[src/rtl/adders_pkg.sv]
// adders_pkg: shared constants for the adders library (FSM state encoding,
// default operand width).
package adders_pkg;

  localparam int ADD_WIDTH_DEF = 4;

  typedef enum logic [1:0] {
    ST_IDLE = 2'd0,
    ST_RUN  = 2'd1,
    ST_DONE = 2'd2
  } state_t;

endpackage

[src/rtl/sub1bit.sv]
// sub1bit: combinational full subtractor, d = a - b - br_in with borrow out.
module sub1bit (
  input  logic a,
  input  logic b,
  input  logic br_in,
  output logic d,
  output logic br_out
);

  assign d      = a ^ b ^ br_in;
  assign br_out = (~a & b) | (~(a ^ b) & br_in);

endmodule

[src/rtl/sub_serial.sv]
// sub_serial: bit-serial a - b - b_in, LSB first, with start/busy/done handshake.
// Define SUB_SERIAL_OVF_EN to add the signed-overflow output ovf.
module sub_serial
  import adders_pkg::*;
#(
  parameter int WIDTH = ADD_WIDTH_DEF
) (
  input  logic             clk,
  input  logic             rst_n,
  input  logic             start,
  input  logic [WIDTH-1:0] a,
  input  logic [WIDTH-1:0] b,
  input  logic             b_in,
  output logic             busy,
  output logic             done,
  output logic [WIDTH-1:0] diff,
  output logic             b_out
`ifdef SUB_SERIAL_OVF_EN
  ,
  output logic             ovf
`endif
);

  localparam int CW = (WIDTH > 1) ? $clog2(WIDTH) : 1;
  localparam logic [CW-1:0] CNT_LAST = CW'(WIDTH - 1);
  localparam logic [CW-1:0] CNT_ONE  = CW'(1);

  state_t           state_r;
  state_t           state_next_s;
  logic [WIDTH-1:0] a_sh_r;
  logic [WIDTH-1:0] b_sh_r;
  logic [WIDTH-2:0] res_r;
  logic [WIDTH-1:0] res_next_s;
  logic             br_r;
  logic [CW-1:0]    cnt_r;
  logic             d_s;
  logic             br_next_s;
`ifdef SUB_SERIAL_OVF_EN
  logic             a_msb_r;
  logic             b_msb_r;
`endif

  sub1bit u_bit (
    .a      (a_sh_r[0]),
    .b      (b_sh_r[0]),
    .br_in  (br_r),
    .d      (d_s),
    .br_out (br_next_s)
  );

  // The result bit of this cycle enters from the MSB side; the LSB falls off.
  assign res_next_s = {d_s, res_r};

  // Next-state logic for the IDLE/RUN/DONE sequence.
  always_comb begin
    state_next_s = state_r;
    case (state_r)
      ST_IDLE: begin
        if (start) state_next_s = ST_RUN;
        else       state_next_s = ST_IDLE;
      end
      ST_RUN: begin
        if (cnt_r == CNT_LAST) state_next_s = ST_DONE;
        else                   state_next_s = ST_RUN;
      end
      ST_DONE: state_next_s = ST_IDLE;
      default: state_next_s = ST_IDLE;
    endcase
  end

  // State register.
  always_ff @(posedge clk or negedge rst_n) begin
    if (!rst_n) state_r <= ST_IDLE;
    else        state_r <= state_next_s;
  end

  // Handshake outputs registered from the next state so they align with it.
  always_ff @(posedge clk or negedge rst_n) begin
    if (!rst_n) begin
      busy <= 1'b0;
      done <= 1'b0;
    end else begin
      busy <= (state_next_s != ST_IDLE);
      done <= (state_next_s == ST_DONE);
    end
  end

  // Operand capture, serial datapath and result publication.
  always_ff @(posedge clk or negedge rst_n) begin
    if (!rst_n) begin
      a_sh_r  <= '0;
      b_sh_r  <= '0;
      res_r   <= '0;
      br_r    <= 1'b0;
      cnt_r   <= '0;
      diff    <= '0;
      b_out   <= 1'b0;
`ifdef SUB_SERIAL_OVF_EN
      a_msb_r <= 1'b0;
      b_msb_r <= 1'b0;
      ovf     <= 1'b0;
`endif
    end else begin
      case (state_r)
        ST_IDLE: begin
          if (start) begin
            a_sh_r  <= a;
            b_sh_r  <= b;
            br_r    <= b_in;
            res_r   <= '0;
            cnt_r   <= '0;
`ifdef SUB_SERIAL_OVF_EN
            a_msb_r <= a[WIDTH-1];
            b_msb_r <= b[WIDTH-1];
`endif
          end
        end
        ST_RUN: begin
          a_sh_r <= {1'b0, a_sh_r[WIDTH-1:1]};
          b_sh_r <= {1'b0, b_sh_r[WIDTH-1:1]};
          br_r   <= br_next_s;
          res_r  <= res_next_s[WIDTH-1:1];
          // Counter stops at the last bit so it never wraps inside an operation.
          if (cnt_r == CNT_LAST) begin
            diff  <= res_next_s;
            b_out <= br_next_s;
`ifdef SUB_SERIAL_OVF_EN
            ovf   <= (a_msb_r ^ b_msb_r) & (d_s ^ a_msb_r);
`endif
          end else begin
            cnt_r <= cnt_r + CNT_ONE;
          end
        end
        ST_DONE: begin
          br_r <= br_r;
        end
        default: begin
          cnt_r <= '0;
        end
      endcase
    end
  end

endmodule

[config.mk]
export PLATFORM = ihp-sg13g2
export DESIGN_NAME = sub_serial
export DESIGN_NICKNAME = d
export VERILOG_FILES = /design/src/rtl/adders_pkg.sv /design/src/rtl/sub1bit.sv /design/src/rtl/sub_serial.sv
export SDC_FILE = /design/constraint.sdc
export NUM_CORES = 1
export LEC_CHECK = 0
export BUFFER_PORTS_ARGS = -buffer_cell sg13g2_buf_2
export CAP_MARGIN = 15
export CORE_AREA = 22 22 109 112
export DETAILED_ROUTE_END_ITERATION = 16
export DIE_AREA = 0 0 131 134
export GPL_ROUTABILITY_DRIVEN = 1
export PLACE_DENSITY_LB_ADDON = 0.15
export SYNTH_ARGS = -nofsm -noshare
export SYNTH_HDL_FRONTEND = slang
export SYNTH_HIERARCHICAL = 1
export SYNTH_SLANG_ARGS = --single-unit
[constraint.sdc]
create_clock -name clk -period 0.9 [get_ports clk]
set_clock_uncertainty 0.15 [all_clocks]
set_input_delay 0.135 -clock clk [delete_from_list [all_inputs] [get_ports clk]]
set_output_delay 0.135 -clock clk [all_outputs]
set_load 0.02 [all_outputs]
==> After elaboration in Yosys (flattened, before gate mapping) <==
Cells that the tools add are included.
{ "totals": {"register_bits": 23, "inputBits": 12, "word_cells": 45} }
{ "op_classes": {"n_eq_ne": 6, "mux": 14, "add_sub_neg": 1, "bitwise_logic": 8, "n_reduce_logical": 6} }
{ "ops": {"columns": ["operator", "n"], "rows": [
  ["4-bit case mux with 2 select lines", 2],
  ["4-bit 2-to-1 mux", 2],
  ["2-bit equality test (second input constant)", 3],
  ["2-bit 2-to-1 mux", 3],
  ["2-bit case mux with 3 select lines", 1],
  ["3-bit case mux with 2 select lines", 1],
  ["2-bit != test (second input constant)", 2],
  ["2-bit case mux with 2 select lines", 1],
  ["2-bit AND reduction", 2],
  ["2-bit nonzero test", 2],
  ["3-bit 2-to-1 mux", 1],
  ["1-bit NOT", 3],
  ["3-bit AND reduction", 1],
  ["2-bit by 1-bit adder with 2-bit output (second input constant)", 1],
  ["1-bit bitwise AND", 2],
  ["2-bit by 1-bit equality test with 1-bit output (second input constant)", 1],
  ["2-bit zero test", 1],
  ["1-bit 2-to-1 mux", 2],
  ["1-bit case mux with 2 select lines", 1],
  ["1-bit bitwise XOR", 2],
  ["1-bit bitwise OR", 1]
]} }

==> Logic depth before layout (Yosys ltp) <==
Gate-level depths: netlist (run 1).
{ "depth": {"ltp_word": 5, "ltp_mapped": 5} }

==> Cells and area by module <==
Netlist (run 1), hierarchy kept.
{ "by_module_without_submodules": {"columns": ["mod", "area_each_um2", "instances", "cells_per_inst"], "rows": [
  ["sub_serial", 1770.9, 1, 90],
  ["sub1bit", 52.6, 1, 5]
]} }

==> Worst setup path after synthesis (run 1) <==
OpenSTA, ideal clock, no wires.
{ "synth_timing": {"path_kind": "flip-flop to flip-flop", "start": "reg done (netlist name)", "end": "reg b_out", "setup_time_ns": 0.122, "stages_incl_launch_ff": 5, "path_slack_ns": -0.077, "arrival_ns": 0.705, "synth_period_minus_slack_ns": 0.977, "cell_sequence": "dfrbpq_1 -> nor2b_2 -> and3_1 -> buf_8 -> mux2_1"} }
{ "synth_lines": {"columns": ["item", "line_no", "rtl"], "rows": [
  ["end signal, assigned", "sub_serial.sv:126", "b_out <= br_next_s;"],
  ["end, declared", "sub_serial.sv:17", "output logic b_out"]
]} }

==> Final worst setup path (run 1) <==
{ "layout_timing": {"start": "reg state_r[0]", "end": "reg res_r[1]"} }
{ "layout_via": {"elab_chain_cells": 3, "word_cells_on_any_way": 6, "cone_classes": "eq/ne: 2; mux: 1; reduce/logical: 3"} }
{ "layout_lines": {"columns": ["item", "line_no", "rtl"], "rows": [
  ["start, declared", "sub_serial.sv:28", "state_t state_r;"],
  ["start signal, assigned", "sub_serial.sv:74", "else state_r <= state_next_s;"],
  ["2-bit by 1-bit equality test with 1-bit output / 2-bit zero test (equally long branches)", "sub_serial.sv:104", "case (state_r)"],
  ["2-bit nonzero test (no line) / 2-bit != test (equally long branches)", null, null],
  ["2-bit AND reduction (no line)", null, null],
  ["end signal, assigned", "sub_serial.sv:122", "res_r <= res_next_s[WIDTH-1:1];"],
  ["end, declared", "sub_serial.sv:32", "logic [WIDTH-2:0] res_r;"]
]} }
Several ways; a longest one is shown, not always the timed one.
A chain may end at the register's enable or synchronous reset.

==> results of run 1 <==
-- per-layer routing --
layer	routed length, µm	part of all wire (%)	vias to the layer above
Metal4	20	0.62	0
Metal5	0	0	-
Metal3	1270	39	6
Metal2	1940	60	299
Metal1	-	-	431
-- area by class of cell --
cell class / count / area (µm²) / share of cell area (%)
Inverter: 8 / 43.5 / 1.86
Clock inverter: 2 / 10.9 / 0.465
Clock buffer: 6 / 79.8 / 3.41
Multi-Input combinational cell: 61 / 644 / 27.5
Timing Repair Buffer: 42 / 479 / 20.5
Sequential cell: 22 / 1080 / 46.2
-- power by group through the flow --
stage | Sequential (mW) | Combinational [mW] | Clock [mW]
2_1_floorplan | 2.19 | 0.824 | 0
3_3_place_gp | 2.13 | 1.24 | 0
3_5_place_dp | 2.13 | 1.27 | 0
4_1_cts | 2.12 | 1.37 | 0.467
5_1_grt | 2.14 | 1.60 | 0.502
6_report | 2.11 | 1.44 | 0.449
-- worst max path at each step --
| stage | slack [ps] | start | depth (start not counted) | endpoint |
|---|---|---|---|---|
| final | -70 | state_r[0] | 6 | res_r[1] |
| after global routing | -110 | state_r[0] | 6 | res_r[1] |
| after CTS | -60 | state_r[0] | 3 | diff[2] |
| after detailed placement | -80 | state_r[0] | 3 | diff[0] |
| after global placement | -40 | state_r[0] | 3 | diff[2] |
| after floorplan | -30 | state_r[0] | 4 | b_out |
-- worst register-to-register path, stage by stage, from the launching register on --
cell and delay, ps:
dfrbpq_2 210, buf_8 70, nor2_2 30, or2_1 120
buf_1 90, buf_8 80, a21o_1 110
-- registers in the layout (all words and copies together), names as in the netlist --
signal,flops
a_sh_r,4
busy,1
b_out,1
res_r,3
br_r,1
state_r,1
cnt_r,2
diff,4
done,1
b_sh_r,4
-- placed cells by master, fill, tap and decap left out --
master	Yosys	final
nor2_2	1	3
nand3_1	1	1
dlygate4sd3_1	0	6
buf_8	2	4
mux2_1	5	5
a21o_1	3	3
nor2b_1	3	2
dfrbpq_1	22	20
nand2_1	5	5
or2_1	1	1
dfrbpq_2	0	2
a221oi_1	7	7
nand2b_1	3	3
nand3b_1	1	1
nor2b_2	1	2
inv_1	8	10
buf_2	0	22
nor2_1	16	14
buf_4	1	7
and3_2	0	1
xnor2_1	2	2
and2_1	3	3
buf_1	1	9
o21ai_1	7	7
a21oi_1	1	1
-- stage by stage --
| stage | util, % | setup WS [ps] | TNS, ps | total power, mW | cell area, µm² |
|---|---|---|---|---|---|
| after floorplan | - | -26.9 | -175 | 3.01 | 1840 |
| after global placement | 27.5 | -40.8 | -280 | 3.37 | 2080 |
| after detailed placement | 27.5 | -79.4 | -532 | 3.40 | 2080 |
| after CTS | 30.5 | -62.8 | -748 | 3.95 | 2310 |
| after global routing | 31.0 | -106 | -1530 | 4.25 | 2340 |
| final | 31.0 | -72.3 | -817 | 4.00 | 2340 |
-- what timing repair did --
| action | CTS | global route |
|---|---|---|
| hold endpoints to repair | 6 | 0 |
| pin swaps | 2 | 5 |
| setup endpoints to repair | 16 | 19 |
| hold buffers | 6 | 0 |
| setup buffers | 2 | 3 |
| resized for setup | 3 | 7 |
-- kinds of logic (layout without fill, tap and decap cells) --
family,Yosys count,after routing,synth area share (%)
AND/OR/NAND/NOR,36,36,16.5
flip-flops,22,22,59.1
AO/OA/AOI/OAI,18,18,11.6
buffers and inverters,12,58,6.17
multiplexers,5,5,4.98
XOR/XNOR,2,2,1.59
==> metrics.md, run 1 <==
| Metric | Value |
|---|---|
| Clock Sinks | 22 |
| Period utilization | 108% |
| Synthesis-stage register bit count | 22 |
| RR Endpoint | res_r[1] |
| Seq/Total Area, Yosys | 59.1% |
| Mapped cell area | roughly 0.0018 mm² |
| Number of I/O port buffers | 18 |
| Row count | 23 |
| Most frequent cell after synthesis | dfrbpq_1 |
| Pint | 2.96 mW |
| Max incr delay on CP | 210 ps |
| Via density | 5.22 |
| Layout Nets | 152 |
| Max-cap violations | 0 |
| Syn nets | 107 |
| R2r worst-path depth | 6 |
| Slew Viols, Final | 0 |
| Root Driver | buf_4 |
| Via count | 736 |
| Cell count after placement | 126 |
| CTS Buf Count | 5 |
| Critical path class | reg2reg |
| CP top delay family | buffers and inverters |
| Synth cell count leaders | dfrbpq_1 (22), nor2_1 (16), inv_1 (8) |
| Diode count | 0 |
| Gate power share | a little over a third |
| # Taps | 0 |
| Synth unique cells | 22 |
| Buf/Inv on CP | 3 |
| FILL cells | 518 |
| Fin cells | around 140 |
| CP Cell Sequence | buf_8 > nor2_2 > or2_1 > buf_1 > buf_8 > a21o_1 |
| Metal4 global-route usage | 0% |
| Largest net degree at the start of global routing | 9 |
| WHS Endpoint | a_sh_r[1] |
| Die X | approximately 130 µm |
| Final min period | between 900 and 1000 ps |
| GRT overflow | 0 |
| Initial Util | about a quarter |
| Reg power frac | 52.8% |
| Worst-path clk slew | 50 ps |
| Max Root-Sink Buffers | 2 |
| Reg-to-reg startpoint | state_r[0] |
| Leak | 338 nW |
| Slew @ Worst Pin | 172 ps |
| Worst setup EP type | register |
| R2R Setup Slk | -70 ps |
| Dpl hpwl | around 2500 µm |
| Worst min path class | in2reg |
| First-pass GRT wire length | 5180 µm |
| Hold Fails Final Rpt | 0 |
| I/O Pins | 19 |
| Failing checks | setup timing |
| Setup ws final | -72.3 ps |
| Full die area | about 0.018 mm² |
| Run status | complete, but fails checks |
| CP max FO | 5 |
| RSZ-0062 raised after global routing | true |
| Metal3 usage | 3.89% |
| Area Growth Syn to Fin | 28.3% |
| Final setup viols | 17 |
| Clock Latency Late Sink | 190 ps |
| Worst-case headroom to the max-slew limit | 93.1% |
| Hold depth | 3 |
| DRT antenna net count | 0 |
| Top_reg_cell synth | dfrbpq_1 |
| Drt total wl | about 3200 µm |
| Share of Yosys cell area claimed by the top area cell type | 59.1% |
| H-Tree Depth | 2 |
| RD Place Congestion | 0.471 |
| Die Span Y | 134 µm |
| Core area | roughly 0.0076 mm² |
| Share of layout cells above drive strength 1 | 29.1% |
| Avg Cell Area, Syn | 19.2 µm² |
| Drt wl/cell | 22.9 µm |
| NetSw | 1.04 mW |
| Detailed Routing Iterations Pass 1 | 4 |
| DRC | 0 |
| Startpoint types | register |
| Metal2 usage | 7.74% |
| Cell taking the most area after synthesis | dfrbpq_1 |
| Fmax | 1030 MHz |
| GR Util All Layers | between 2 and 3% |
| Busiest grt layer | Metal2 |
| Synthesis Warnings | 4 |
| CP required | 830 ps |
| Sw Ratio | 26.0% |
| Synth Instances | 95 |
| Crit path max-delay cell type | dfrbpq_2 |
| CP most frequent cell | buf_8 |
| Number of global-route vias before repair | 820 |
| Hold Path Origin | a[1] |
| PwrDens | 1710 mW/mm² |
| Worst Hold Slack | 6.53 ps |
| Worst EP arrival | approximately 900 ps |
| Synth area leaders | dfrbpq_1 (59%), nor2_1 (6.4%), a221oi_1 (5.6%) |
| Max-fanout violation count | 0 |
| Initial DRC Count | 50 |
| CTS tree | done |
| Clk pwr share | between 10% and 20% |
| Antenna violations before repair | 0 |
| Worst VDD drop | around 15 mV |
No activity file was read; power rests on OpenSTA's default activity.
==> run 2, diff against run 1 <==
==> constraint.sdc (replaced) <==
create_clock -name clk -period 0.9 [get_ports clk]
set_clock_uncertainty 0.15 [all_clocks]
set_input_delay 0.045 -clock clk [delete_from_list [all_inputs] [get_ports clk]]
set_output_delay 0.045 -clock clk [all_outputs]
set_load 0.02 [all_outputs]
==> metrics.md, run 2 (synthesis gave the netlist of run 1 again) <==
| Metric | Value |
|---|---|
| CP required | 820 ps |
| Crit path max-delay cell type | dfrbpq_2 |
| Max incr delay on CP | 210 ps |
| RR Endpoint | res_r[2] |
| I/O Pins | 19 |
| Hold Fails Final Rpt | 0 |
| Die X | 131 µm |
| WHS Endpoint | cnt_r[1] |
| Final min period | 986 ps |
| Total Power | between 3 and 4 mW |
| Layout Nets | 159 |
| First-pass GRT wire length | 5130 µm |
| Run status | complete, but fails checks |
| Worst Hold Slack | between 15 and 20 ps |
| Diode count | 0 |
| Setup ws final | -86.3 ps |
| R2r worst-path depth | 6 |
| Max Root-Sink Buffers | 2 |
| Row count | 23 |
| Reg power frac | 53.0% |
| Slew Viols, Final | 0 |
| Largest net degree at the start of global routing | 9 |
| Number of I/O port buffers | 18 |
| RSZ-0062 raised after global routing | true |
| RD Place Congestion | 0.470 |
| Number of global-route vias before repair | 831 |
| Worst EP arrival | 910 ps |
| Worst setup path start | state_r[0] |
| Clk pwr share | approximately 11% |
| Reg-to-reg startpoint | state_r[0] |
| Area Growth Syn to Fin | 32.2% |
| Drt wl/cell | 22.3 µm |
| Antenna violations before repair | 0 |
| Slew @ Worst Pin | 143 ps |
| Final setup viols | 17 |
| CP top delay family | buffers and inverters |
| CP max FO | 5 |
| Sw Ratio | roughly a quarter |
| Worst-case headroom to the max-slew limit | 94.3% |
| Fmax | roughly 1000 MHz |
| Detailed Routing Iterations Pass 1 | 4 |
| Via count | 790 |
| Leak | between 300 and 400 nW |
| FILL cells | just over 500 |
| # Taps | 0 |
| Via density | 5.34 |
| CTS tree | done |
| Period utilization | 110% |
| Drt total wl | between 3000 and 4000 µm |
| Cell count after placement | 125 |
| CTS Buf Count | 5 |
| Worst min path class | in2reg |
| Commonest cells after routing, fill and taps aside | buf_2 (24), dfrbpq_1 (20), nor2_1 (16), dlygate4sd3_1 (11) |
| Worst-path clk slew | ~50 ps |
| Critical path class | reg2reg |
| Fin cells | 148 |
| Post-layout util | 31.9% |
| Core area | 0.00755 mm² |
| Buf/Inv on CP | 3 |
| Initial Util | 24.1% |
| CP most frequent cell | buf_8 |
| Largest regs | a_sh_r x4, b_sh_r x4, diff x4 |
| GR Util All Layers | 2.75% |
| Failing checks | setup timing |
| DRT antenna net count | 0 |
| CP Cell Sequence | buf_8 > nor2_2 > or2_1 > buf_2 > buf_8 > a21o_1 |
| Pint | 2.95 mW |
| Hold Path Origin | start |
| Worst VDD drop | ~13 mV |
| Root Driver | buf_4 |
| Die Span Y | approximately 130 µm |
| NetSw | 1.03 mW |
| Clock Sinks | 22 |
| PwrDens | 1650 mW/mm² |
| Dpl hpwl | 2450 µm |
| Commonest non-fill, non-tap cell in the layout | buf_2 |
| Gate power share | 35.8% |
| R2R Setup Slk | -90 ps |
| Hold depth | 4 |
| Share of layout cells above drive strength 1 | 26.4% |
| Startpoint types | register |
| Full die area | 0.0176 mm² |
| Initial DRC Count | 48 |
| DRC | 0 |
| Clock Latency Late Sink | 190 ps |
| GRT overflow | 0 |
| Max-cap violations | 0 |
| H-Tree Depth | 2 |
| Worst setup EP type | register |
| Max-fanout violation count | 0 |
==> run 2: cell count changes in the layout (fill, tap and decap cells not counted), sizes merged <==
| cell | before | now |
|---|---|---|
| buf | 42 | 44 |
| dlygate4sd3 | 6 | 11 |
==> run 2: worst max-delay path by stage <==
stage	to	depth (start not counted)	slack (ps)
2_1_floorplan	b_out	4	-30
3_3_place_gp	diff[2]	3	-40
3_5_place_dp	diff[0]	3	-50
4_1_cts	b_sh_r[2]	5	-50
5_1_grt	res_r[0]	6	-120
6_report	res_r[2]	6	-90
==> run 2: cell type report <==
cell class / instances / area (µm²) / area share [%]
clock inverter: 2 / 10.9 / 0.451
timing repair buffer: 49 / 562 / 23.3
sequential: 22 / 1080 / 44.8
inverter: 8 / 43.5 / 1.81
multi-input combinational: 61 / 633 / 26.3
clock buffer: 6 / 79.8 / 3.31
==> run 2: metrics by stage <==
step / worst slack [ps] / setup TNS, ps / cell area [µm²]
after floorplan: -26.9 / -175 / 1840
after global placement: -39.6 / -288 / 2070
after detailed placement: -53.8 / -426 / 2070
after CTS: -54.1 / -591 / 2380
after global routing: -121 / -1680 / 2410
final: -86.3 / -924 / 2410
==> run 2: timing repair <==
action,in CTS,in global routing
gates resized for setup,3,3
hold buffers,11,0
pin swaps,4,5
setup endpoints to repair,15,20
setup buffers,2,3
endpoints found under the hold margin,11,0
==> run 2: per-layer routing <==
layer,GRT usage (%),wire (µm)
Metal3,3.91,1280
Metal4,0,24
Metal5,0,6
Metal2,7.60,1990
==> run 2: worst min-delay path, delay by kind of cell <==
kind	cells	cell delay (ps)
buf+inv	1	80
simple gates	2	110
compound gates	1	90
==> run 2: power by group through the flow <==
stage / sequential (mW) / combinational [mW] / clock [mW]
after floorplan: 2.19 / 0.824 / 0
after global placement: 2.13 / 1.24 / 0
after detailed placement: 2.13 / 1.25 / 0
after CTS: 2.12 / 1.37 / 0.457
after global routing: 2.14 / 1.57 / 0.492
final: 2.11 / 1.42 / 0.442
